## config.mk

```make
export PLATFORM = ihp-sg13g2
export DESIGN_NAME = input_fetch
export DESIGN_NICKNAME = d
export VERILOG_FILES = /design/src/rtl/cnn_buf_pkg.sv /design/src/rtl/fetch_skid.sv /design/src/rtl/input_fetch.sv
export SDC_FILE = /design/constraint.sdc
export NUM_CORES = 1
export LEC_CHECK = 0
export CAP_MARGIN = 20
export CORE_UTILIZATION = 60
export CTS_BUF_LIST = sg13g2_buf_4 sg13g2_buf_8
export DETAILED_ROUTE_END_ITERATION = 10
export DONT_BUFFER_PORTS = 1
export HOLD_SLACK_MARGIN = 0.06
export PLACE_DENSITY = 0.84
export SYNTH_ARGS = -nofsm -noshare
export SYNTH_HDL_FRONTEND = slang
export SYNTH_SLANG_ARGS = --single-unit
```

## constraint.sdc

```tcl
create_clock -name w_clk -period 1.6 [get_ports w_clk]
set_input_delay 0 -clock w_clk [delete_from_list [all_inputs] [get_ports w_clk]]
set_output_delay 0 -clock w_clk [all_outputs]
set_load 0.01 [all_outputs]
```

## src/rtl/cnn_buf_pkg.sv

```systemverilog
// cnn_buf_pkg
// Shared definitions for the CNN input buffer fetch path: the fetch FSM
// state encoding and the width of a feature-map memory word address.
// No ports (package).
package cnn_buf_pkg;

  // Memory word address width for feature-map storage.
  localparam int ADDR_W = 14;

  // Fetch controller states.
  typedef enum logic [1:0] {
    IDLE   = 2'b00,
    FETCH  = 2'b01,
    DRAIN  = 2'b10,
    FINISH = 2'b11
  } fetch_state_e;

endpackage

```

## src/rtl/fetch_skid.sv

```systemverilog
// fetch_skid
// One-entry holding register for a memory return that could not be pushed
// into the FIFO in the cycle it arrived.
// Ports:
//   w_clk  - clock, rising edge
//   reset  - synchronous active-low reset, empties the entry
//   load   - capture din, entry becomes valid
//   unload - entry consumed, becomes empty (load wins if both are high)
//   din    - data to capture
//   data   - held element
//   valid  - entry occupied
module fetch_skid #(
  parameter int width = 16
) (
  input  logic             w_clk,
  input  logic             reset,
  input  logic             load,
  input  logic             unload,
  input  logic [width-1:0] din,
  output logic [width-1:0] data,
  output logic             valid
);

  // Holding register and its occupancy flag.
  always_ff @(posedge w_clk) begin
    if (!reset) begin
      valid <= 1'b0;
      data  <= {width{1'b0}};
    end else if (load) begin
      valid <= 1'b1;
      data  <= din;
    end else if (unload) begin
      valid <= 1'b0;
    end else begin
      valid <= valid;
    end
  end

endmodule

```

## src/rtl/input_fetch.sv

```systemverilog
// input_fetch
// Streams input_featuremapsize consecutive memory words, starting at
// initial_address, into a downstream FIFO while honouring its full flag.
// Memory data arrives one cycle after the read strobe; a return that cannot
// be pushed (FIFO full or enable low) is parked in a one-entry skid register,
// and no new read is issued while that entry is occupied, so nothing is lost.
// read_enable, write_enable and fifo_wdata are decoded from registered state
// and the current is_full/enable so a push never coincides with a full FIFO.
// Optional feature: define INPUT_FETCH_STALL_CNT_EN to add stall_count, a
// saturating count of FETCH/DRAIN cycles that saw is_full=1.
// Ports:
//   w_clk, reset          - clock and synchronous active-low reset
//   enable                - run qualifier, low freezes progress
//   initial_address       - first memory word to read
//   input_featuremapsize  - number of elements to fetch
//   is_full               - downstream FIFO full
//   mem_rdata             - memory read data (one cycle after read_enable)
//   c_address/read_enable - memory read port
//   fifo_wdata/write_enable - FIFO push port
//   done                  - all elements pushed, held until enable drops
//   stall_count           - (INPUT_FETCH_STALL_CNT_EN only) stall cycles
module input_fetch
  import cnn_buf_pkg::*;
#(
  parameter int dimdata_size = 16,
  parameter int data_size    = 16
) (
  input  logic                    w_clk,
  input  logic                    reset,
  input  logic                    enable,
  input  logic [ADDR_W-1:0]       initial_address,
  input  logic [dimdata_size-1:0] input_featuremapsize,
  input  logic                    is_full,
  input  logic [data_size-1:0]    mem_rdata,
  output logic [ADDR_W-1:0]       c_address,
  output logic                    read_enable,
  output logic [data_size-1:0]    fifo_wdata,
  output logic                    write_enable,
  output logic                    done
`ifdef INPUT_FETCH_STALL_CNT_EN
  ,
  output logic [15:0]             stall_count
`endif
);

  fetch_state_e            state_r;
  logic [dimdata_size-1:0] issued_r;
  logic [dimdata_size-1:0] pushed_r;
  logic                    ret_valid_r;

  logic                    skid_valid_s;
  logic [data_size-1:0]    skid_data_s;
  logic                    active_s;
  logic                    read_s;
  logic                    unload_s;
  logic                    direct_s;
  logic                    load_s;
  logic                    push_s;
  logic [data_size-1:0]    wdata_s;

  // Read/push decode; the skid entry always drains before fresh return data.
  always_comb begin
    active_s = (state_r == FETCH) || (state_r == DRAIN);
    read_s   = (state_r == FETCH) && enable && !is_full && !skid_valid_s &&
               (issued_r != input_featuremapsize);
    unload_s = active_s && enable && !is_full && skid_valid_s;
    direct_s = active_s && enable && !is_full && !skid_valid_s && ret_valid_r;
    // A return that cannot go straight out is parked in the skid entry.
    load_s   = ret_valid_r && !direct_s;
    push_s   = unload_s || direct_s;
    if (unload_s) begin
      wdata_s = skid_data_s;
    end else if (direct_s) begin
      wdata_s = mem_rdata;
    end else begin
      wdata_s = {data_size{1'b0}};
    end
  end

  assign read_enable  = read_s;
  assign write_enable = push_s;
  assign fifo_wdata   = wdata_s;

  fetch_skid #(
    .width (data_size)
  ) u_skid (
    .w_clk  (w_clk),
    .reset  (reset),
    .load   (load_s),
    .unload (unload_s),
    .din    (mem_rdata),
    .data   (skid_data_s),
    .valid  (skid_valid_s)
  );

  // Fetch FSM with address, issue/push counters and done flag.
  always_ff @(posedge w_clk) begin
    if (!reset) begin
      state_r     <= IDLE;
      c_address   <= {ADDR_W{1'b0}};
      issued_r    <= {dimdata_size{1'b0}};
      pushed_r    <= {dimdata_size{1'b0}};
      ret_valid_r <= 1'b0;
      done        <= 1'b0;
    end else begin
      // Memory data is valid exactly one cycle after a read strobe.
      ret_valid_r <= read_s;
      case (state_r)
        IDLE: begin
          if (enable) begin
            state_r   <= FETCH;
            c_address <= initial_address;
            issued_r  <= {dimdata_size{1'b0}};
            pushed_r  <= {dimdata_size{1'b0}};
            done      <= 1'b0;
          end
        end
        FETCH: begin
          if (read_s) begin
            c_address <= c_address + ADDR_W'(1);
            issued_r  <= issued_r + dimdata_size'(1);
          end
          if (push_s) begin
            pushed_r <= pushed_r + dimdata_size'(1);
          end
          if (issued_r == input_featuremapsize) begin
            if (pushed_r == input_featuremapsize) begin
              state_r <= FINISH;
              done    <= 1'b1;
            end else begin
              state_r <= DRAIN;
            end
          end
        end
        DRAIN: begin
          if (push_s) begin
            pushed_r <= pushed_r + dimdata_size'(1);
          end
          if (pushed_r == input_featuremapsize) begin
            state_r <= FINISH;
            done    <= 1'b1;
          end
        end
        FINISH: begin
          if (!enable) begin
            state_r <= IDLE;
            done    <= 1'b0;
          end
        end
        default: begin
          state_r <= IDLE;
          done    <= 1'b0;
        end
      endcase
    end
  end

`ifdef INPUT_FETCH_STALL_CNT_EN
  logic [15:0] stall_cnt_r;

  // Saturating count of active cycles blocked by a full FIFO.
  always_ff @(posedge w_clk) begin
    if (!reset) begin
      stall_cnt_r <= 16'h0000;
    end else if ((state_r == IDLE) && enable) begin
      stall_cnt_r <= 16'h0000;
    end else if (active_s && is_full && (stall_cnt_r != 16'hFFFF)) begin
      stall_cnt_r <= stall_cnt_r + 16'h0001;
    end else begin
      stall_cnt_r <= stall_cnt_r;
    end
  end

  assign stall_count = stall_cnt_r;
`endif

endmodule

```

==> results_dict.tcl, run 1 <==
set metrics [dict create \
    hpwl_um 11300 \
    yosysSeqAreaShare_pct 42.9 \
    drv_fanout 1 \
    max_slew_margin_pct 86.0 \
    clk_pin_slew_worst_paths_ns 0.03 \
    fmax_mhz 666 \
    drive_above_1_share_pct 8.50 \
    ir_drop_mv 5.47 \
    drtIter0Drc 267 \
    antenna_found_initial 0 \
    status "finished with violations" \
    avgSynthCellArea_sq_um 16.0 \
    coreArea_sq_um 12300 \
    failed_checks "fanout limit" \
    groute.usage.overall_pct 9.90 \
    reg2reg_from "issued_r[6]$_SDFFE_PN0P_" \
    fin_worst_skew_ns 0.00376 \
    gr-total-overflow 0 \
    reg2reg_slack_ns 0.1 \
    power_mw 3.83 \
    io_pins 83 \
    die_height_um 148 \
    port_buffers 0 \
    ff2ff_path_depth 8 \
    syn_inst 478 \
    postRouteAntennaNets 0 \
    insertion_delay_ns 0.33 \
    crit_required_ns 1.81 \
    crit_type "register to register" \
    crit_slowest_cell "and4_2" \
    syn_to_final_growth_pct 17.8 \
    drc 0 \
    ys.flop_type "dfrbpq_1" \
    crit_top_cell "buf_1" \
    hp-class "input pin to register" \
    ys_types 38 \
    grt_pass1_wl_um 24400 \
    dieArea_sq_um 21900 \
    r2r-end "issued_r[13]$_SDFFE_PN0P_" \
    drt_wl_total_um 15600 \
    cp_cell_sequence "xor2_1 > nor4_2 > and4_2 > buf_1 > buf_1 > o21ai_1 > nand3_1 > mux2_1" \
    cap_violations 0 \
    hold_path_depth 5 \
    crit_arrival_ns 1.72 \
    multi_input_area_sq_um 3730 \
    endpoint_kind "register" \
    cts_tree "done" \
    tightest_slew_ns 0.351 \
    placed_cells 539 \
    place_congestion 0.548 \
    timing.final.crit_period_ns 1.50 \
    drv_slew 0 \
    wl_per_cell_um 25.4 \
    hold_viol 0 \
    yosys_warnings 1 \
    leakage_nw 259 \
    cts.sinks 67 \
    cts_max_level 4 \
    taps 0 \
    instances_no_fill 612 \
    grt_pass1_vias 3646 \
    place_ws_ns 0.0511 \
    die_w_um 148 \
    nNetsFinal 651 \
    timing.final.ws_setup_ns 0.0980 \
    critPathLaunchType "register" \
    fillers 546 \
    regArea_sq_um 3300 \
    metal2_usage_pct 26.3 \
    slowest_delay_ns 0.23 \
    start_util_pct 62.2 \
    grt_busiest_layer "Metal2" \
    min_to "state_r[1]$_SDFFE_PN0P_" \
    fin_util_pct 73.2 \
    metal3_usage_pct 14.5 \
    dr.pass1.iters 4 \
    power.density_nw_per_um2 424 \
    metal4_usage_pct 0.190 \
    numCtsBuffers 17 \
    synth.cell_area_sq_um 7650 \
    yosys_register_bits 67 \
    setup_viol 0 \
    path_max_fanout 6 \
    clockBufferDepth 2 \
    cts_root_buf "buf_4" \
    fin_crit_sh_pct 93.9 \
    hp-start "input_featuremapsize[3]" \
    grt_max_degree 20 \
    route.vias.total 3731 \
    fp-row-count 29 \
    n_antenna_cell 0 \
    viasPerCell 6.10 \
]
synth_stat cells, types with 9 or more instances:
cell type | number | area, sq um
a21oi_1 | 34 | 308
nor4_1 | 9 | 98.0
nand4_1 | 12 | 131
nand2_1 | 19 | 138
mux2_1 | 19 | 345
nor2_1 | 42 | 305
and2_1 | 32 | 290
xor2_1 | 45 | 653
a22oi_1 | 28 | 304
buf_1 | 15 | 109
o21ai_1 | 26 | 236
nand3_1 | 18 | 163
dfrbpq_1 | 67 | 3280
buf_8 | 13 | 307
inv_1 | 31 | 169
logic make-up (layout without fill, tap and decap cells):
logic type	Yosys count	count (layout)	synth area share [%]
and+or+nand+nor	182	182	22.4
AOI/OAI and AO/OA	94	94	12.2
other	1	67	0.0948
muxes	19	19	4.51
buffers and inverters	67	135	8.84
DFF	67	67	42.9
xor gates and xnor gates	48	48	9.11
metrics by stage:
step                      hold slack [ns]  cell area, sq um  TNS [ns]
final                              0.0757              9020         0
after global routing               0.0796              9020  -0.00199
after CTS                          0.0702              8930         0
after detailed placement           0.0950              7860         0
after global placement             0.0944              7860         0
after floorplan                    0.0971              8130         0
worst max path at each step:
stage                     slack [ns]                     start                   endpoint
final                            0.1  issued_r[6]$_SDFFE_PN0P_  issued_r[13]$_SDFFE_PN0P_
after global routing          -0.002  issued_r[6]$_SDFFE_PN0P_  issued_r[13]$_SDFFE_PN0P_
after CTS                       0.02  issued_r[0]$_SDFFE_PN0P_          done$_SDFFE_PN0P_
after detailed placement        0.05  issued_r[0]$_SDFFE_PN0P_   issued_r[6]$_SDFFE_PN0P_
after global placement          0.13  issued_r[0]$_SDFFE_PN0P_   issued_r[6]$_SDFFE_PN0P_
after floorplan                 0.26  issued_r[4]$_SDFFE_PN0P_  issued_r[10]$_SDFFE_PN0P_
layer usage:
metal / vias up / wire length (um)
Metal2: 1703 / 8620
Metal4: 2 / 567
Metal3: 143 / 6350
Metal1: 1883 / -
Metal5: - / 30
where the power goes:
group,switching (mW),internal [mW],total [mW]
sequential,0.0287,2.30,2.33
combinational,0.122,0.108,0.230
clock,0.485,0.777,1.26
total,0.636,3.19,3.83
final cells by class:
class                      count  area share [%]
multi-input combinational    343            41.4
inverter                      32            1.95
timing repair buffer          73            9.54
clock inverter                13           0.785
sequential                    67            36.6
clock buffer                  17            4.35
tie                           67            5.39
worst max-delay path: cells and delay by family (launching register included):
| family | cells | cell delay (ns) |
|---|---|---|
| compound gates | 1 | 0.18 |
| buf+inv | 2 | 0.16 |
| simple gates | 3 | 0.53 |
| flops | 1 | 0.22 |
| xor+xnor | 1 | 0.13 |
| mux | 1 | 0.17 |
flip-flops by register name, summed over array words and instances, names as in the netlist:
| signal | cells |
|---|---|
| u_skid.valid | 1 |
| done | 1 |
| c_address | 14 |
| ret_valid_r | 1 |
| issued_r | 16 |
| pushed_r | 16 |
| u_skid.data | 16 |
| state_r | 2 |
what timing repair did:
action / 4_1_cts / 5_1_grt
hold endpoints to repair: 57 / 0
resized for setup: 4 / 16
setup buffers: 1 / 5
hold buffers: 34 / 0
pin swaps: 1 / 8
setup endpoints to repair: 1 / 17
cells in the final DEF (no fill, tap or decap), types with 26 or more instances in the layout:
| master | instances |
|---|---|
| nor2_1 | 42 |
| buf_1 | 29 |
| tiehi | 67 |
| o21ai_1 | 26 |
| inv_1 | 44 |
| dlygate4sd3_1 | 33 |
| dfrbpq_1 | 57 |
| a22oi_1 | 28 |
| and2_1 | 32 |
| a21oi_1 | 34 |
| xor2_1 | 45 |
No activity file was read; power rests on OpenSTA's default activity.
==> inputs of run 2 (changes only) <==
REMOVE_ABC_BUFFERS = 1   (was unset)
==> run 2 against run 1 <==
Compared with the run above:
- the run still ends with fanout limit unresolved
- global-route usage is 0.060 points higher
- setup slack better by 0.0080 ns
- wire length is 1.2% higher
- first-iteration DRC count is 25% lower
- sequential share of layout area is 0.24 points lower
- hold slack better by 0.033 ns
- critical path depth stayed put
- register-to-register slack better by 0.02 ns
- non-clock buffer count is 1 higher
- sequential cell count stayed put
- count of clock-buffer cells in the layout stayed put
- critical path type is now register to primary output
- largest power group unchanged
==> results_dict.tcl, run 2 (synthesis gave the netlist of run 1 again) <==
set metrics [dict create \
    tightest_slew_ns 0.358 \
    path_max_fanout 8 \
    p_int_mw 3.19 \
    hp-class "input pin to register" \
    crit_top_cell "buf_2" \
    pwr-share-seq_pct 60.5 \
    crit_slowest_cell "dfrbpq_1" \
    taps 0 \
    max_slew_margin_pct 85.7 \
    cts_max_level 4 \
    nNetsFinal 652 \
    grt_pass1_wl_um 24600 \
    fin_tns_setup_ns 0 \
    ir_drop_mv 5.28 \
    fin_worst_skew_ns 0.00695 \
    dr.pass1.iters 4 \
    gr-total-overflow 0 \
    crit_type "register to primary output" \
    layout_common_cells "67 x tiehi, 65 x dfrbpq_1, 45 x xor2_1" \
    route.vias.total 3751 \
    power_switching_uw 656 \
    grt_max_degree 20 \
    hpwl_um 11300 \
    start_util_pct 62.2 \
    failed_checks "fanout limit" \
    cts_tree "done" \
    coreArea_sq_um 12300 \
    insertion_delay_ns 0.33 \
    groute.usage.overall_pct 9.96 \
    n_antenna_cell 0 \
    clk_pin_slew_worst_paths_ns 0.03 \
    crit_arrival_ns 1.49 \
    p_sw_share_pct 17.0 \
    antenna_found_initial 0 \
    io_pins 83 \
    p_clk_share_pct 33.3 \
    drv_slew 0 \
    slowest_delay_ns 0.22 \
    critPathLaunchType "register" \
    place_ws_ns 0.0773 \
    pwr-share-comb_pct 6.2 \
    cts.sinks 67 \
    die_height_um 148 \
    numCtsBuffers 17 \
    clockBufferDepth 2 \
    place_congestion 0.510 \
    postRouteAntennaNets 0 \
    drtIter0Drc 201 \
    status "finished with violations" \
    drc 0 \
    drive_above_1_share_pct 7.01 \
    endpoint_kind "primary output" \
    hold_viol 0 \
    cap_violations 0 \
    placed_cell_area_sq_um 7860 \
    port_buffers 0 \
    power.density_nw_per_um2 426 \
    setup_viol 0 \
    cts_root_buf "buf_4" \
    final_area_sq_um 9040 \
    leakage_nw 256 \
    crit_required_ns 1.60 \
    grt_pass1_vias 3707 \
    viasPerCell 6.12 \
    power_mw 3.85 \
    drv_fanout 1 \
    dieArea_sq_um 21900 \
    fp-row-count 29 \
    syn_to_final_growth_pct 18.1 \
    timing.final.ws_setup_ns 0.106 \
    wl_per_cell_um 25.7 \
    drt_wl_total_um 15700 \
    layout_commonest_cell "tiehi" \
    fin_util_pct 73.4 \
    cp_cell_sequence "xor2_1 > nor4_2 > nand4_1 > buf_2 > nand2_2 > inv_2 > buf_2 > buf_1" \
    timing.final.crit_period_ns 1.49 \
    rsz0062_at_grt "false" \
    die_w_um 148 \
    fmax_mhz 669 \
    top_regs "issued_r (16), pushed_r (16), u_skid.data (16)" \
    fin_crit_sh_pct 93.4 \
]
-- run 2: area by class of cell --
type	count	area [sq um]
Inverter	32	176
Tie cell	67	486
Clock inverter	13	70.8
Clock buffer	17	392
Multi-Input combinational cell	343	3740
Timing Repair Buffer	74	889
Fill cell	558	3270
Sequential cell	67	3290
-- run 2: power groups by stage --
stage	Clock, mW	Sequential [mW]	Combinational, mW
6_report	1.28	2.33	0.238
5_1_grt	1.39	2.33	0.263
4_1_cts	1.30	2.33	0.222
3_5_place_dp	0	2.35	0.161
3_3_place_gp	0	2.35	0.155
2_1_floorplan	0	2.35	0.119
-- run 2: final timing paths --
kind                            cells after the start                      from  slack, ns                        to
worst max-delay path                                8  issued_r[0]$_SDFFE_PN0P_       0.11               read_enable
worst min-delay path                                5   input_featuremapsize[9]       0.11   state_r[1]$_SDFFE_PN0P_
worst max register to register                      6  pushed_r[3]$_SDFFE_PN0P_       0.12         done$_SDFFE_PN0P_
worst min register to register                      2  issued_r[5]$_SDFFE_PN0P_       0.35  issued_r[5]$_SDFFE_PN0P_
-- run 2: per-stage QoR --
step | instances | hold WS (ns)
floorplan | 509 | 0.0817
global placement | 538 | 0.0939
detailed placement | 538 | 0.0937
CTS | 604 | 0.0641
global route | 613 | 0.119
finish | 613 | 0.109
-- run 2: repair_timing --
item,in CTS,in global routing
endpoints found under the hold margin,47,0
endpoints found under the setup margin,0,30
setup buffers,0,5
hold buffers,36,0
resized for setup,0,11
-- run 2: routing by layer --
layer / routed length, um / up-vias / track usage (%)
Metal5: 14 / - / 0
Metal4: 1030 / 6 / 1.07
Metal3: 6290 / 166 / 13.9
Metal2: 8410 / 1697 / 26.6
Metal1: - / 1882 / -
-- run 2: worst max-delay path, delay by kind of cell (launching register included) --
kind                      cells  cell delay [ns]
xor gates and xnor gates      1             0.13
buffers and inverters         4             0.41
DFF                           1             0.22
and+or+nand+nor               3             0.39
==> inputs of run 3 (changes only) <==
clock period = 1.5 ns   (was 1.6 ns; I/O delays follow)
==> run 3 against run 2 <==
Compared with the run above:
- the flow still finishes with violations (fanout limit)
- sequential cell count unchanged
- non-clock buffer count up 6
- wire length is 1.2% lower
==> results_dict.tcl, run 3 (synthesis gave the netlist of run 1 again) <==
set metrics [dict create \
    status "finished with violations" \
    failed_checks "fanout limit" \
    cts.sinks 67 \
    port_buffers 0 \
    grt_max_degree 20 \
    syn_to_final_growth_pct 19.1 \
    ir_drop_mv 12.4 \
    insertion_delay_ns 0.33 \
    crit_type "register to primary output" \
    hp-start "enable" \
    holdWs_ns 0.0786 \
    crit_required_ns 1.50 \
    layout_commonest_cell "tiehi" \
    placed_cells 544 \
    max_slew_margin_pct 86.3 \
    reg2reg_from "issued_r[7]$_SDFFE_PN0P_" \
    drc 0 \
    fmax_mhz 710 \
    timing.final.crit_period_ns 1.41 \
    instances_no_fill 619 \
    cts_tree "done" \
    min_to "c_address[0]$_SDFFE_PN0P_" \
    hpwl_um 11200 \
    viasPerCell 6.08 \
    gr-total-overflow 0 \
    die_w_um 148 \
    coreArea_sq_um 12300 \
    crit_arrival_ns 1.41 \
    postRouteAntennaNets 0 \
    cap_violations 0 \
    drt_wl_total_um 15600 \
    wl_metal3_um 6130 \
    hold_path_depth 4 \
    setup_viol 0 \
    top_layer "Metal5" \
    hp-class "input pin to register" \
    clockBufferDepth 2 \
    endpoint_kind "primary output" \
    dieArea_sq_um 21900 \
    drt-metal2-wl_um 8410 \
    fin_util_pct 74.0 \
    groute.usage.overall_pct 9.71 \
    hold_viol 0 \
    rsz0062_at_grt "true" \
    leakage_nw 255 \
    power_mw 4.10 \
    io_pins 83 \
    route.vias.total 3761 \
    cts_max_level 4 \
    layout_common_cells "67 x tiehi, 62 x dfrbpq_1, 45 x xor2_1" \
    grt_pass1_vias 3655 \
    place_congestion 0.522 \
    fin_worst_skew_ns 0.00659 \
    grt_pass1_wl_um 24100 \
    start_util_pct 62.2 \
    wl_metal4_um 969 \
    drv_slew 0 \
    fp-row-count 29 \
    antenna_found_initial 0 \
    drv_fanout 1 \
    nNetsFinal 658 \
    ff2ff_path_depth 6 \
    drtIter0Drc 245 \
    n_antenna_cell 0 \
    critPathLaunchType "register" \
    tightest_slew_ns 0.343 \
    wl_per_cell_um 25.1 \
    reg2reg_slack_ns 0.11 \
    path_max_fanout 8 \
    top_regs "issued_r (16), pushed_r (16), u_skid.data (16)" \
    numCtsBuffers 17 \
    clk_pin_slew_worst_paths_ns 0.03 \
    taps 0 \
    power.density_nw_per_um2 450 \
    die_height_um 148 \
    cts_root_buf "buf_4" \
    r2r-end "issued_r[15]$_SDFFE_PN0P_" \
    dr.pass1.iters 5 \
    fin_crit_sh_pct 93.8 \
    drive_above_1_share_pct 8.08 \
]
## run 3: how the worst max path moves through the flow
stage	slack, ns	endpoint	start
after floorplan	-0.07	issued_r[12]$_SDFFE_PN0P_	issued_r[0]$_SDFFE_PN0P_
after global placement	0.09	issued_r[3]$_SDFFE_PN0P_	issued_r[8]$_SDFFE_PN0P_
after detailed placement	0.05	issued_r[14]$_SDFFE_PN0P_	issued_r[8]$_SDFFE_PN0P_
after CTS	0.02	read_enable	issued_r[11]$_SDFFE_PN0P_
after global routing	-0.02	fifo_wdata[7]	state_r[1]$_SDFFE_PN0P_
final	0.09	fifo_wdata[7]	state_r[1]$_SDFFE_PN0P_
## run 3: report_power, final
group / internal, mW / total, mW / switching, mW
Sequential: 2.46 / 2.48 / 0.0268
Combinational: 0.121 / 0.255 / 0.134
Clock: 0.829 / 1.36 / 0.531
## run 3: cell type report
type / instances / area [sq um]
clock buffers: 17 / 392
clock inverters: 13 / 70.8
fillers: 540 / 3200
inverters: 32 / 178
multi-input cells: 343 / 3730
flip-flops and latches: 67 / 3290
tie cells: 67 / 486
repair buffers: 80 / 967
## run 3: what timing repair did
| item | 4_1_cts | 5_1_grt |
|---|---|---|
| resized for setup | 4 | 12 |
| endpoints found under the setup margin | 9 | 29 |
| cloned | 0 | 0 |
| hold buffers | 35 | 0 |
| setup buffers | 0 | 7 |
| pin swaps | 0 | 5 |
| endpoints found under the hold margin | 48 | 0 |
## run 3: per-layer routing
layer | global-route usage [%] | up-vias
Metal4 | 0.337 | 4
Metal2 | 26.3 | 1696
Metal1 | - | 1893
Metal5 | 0 | -
Metal3 | 13.7 | 168
## run 3: critical path, cell delays in order (launching register included)
cell	delay (ns)
dfrbpq_1	0.20
nand2b_2	0.13
a21oi_2	0.11
and2_1	0.12
buf_2	0.10
buf_2	0.11
buf_4	0.12
a22oi_1	0.11
inv_2	0.08
## run 3: through the flow
stage                     setup slack, ns  setup TNS (ns)  cell area [sq um]
final                              0.0924               0               9120
after global routing              -0.0209         -0.0209               9120
after CTS                          0.0175               0               8980
after detailed placement           0.0461               0               7930
after global placement             0.0871               0               7930
after floorplan                   -0.0667          -0.790               7630
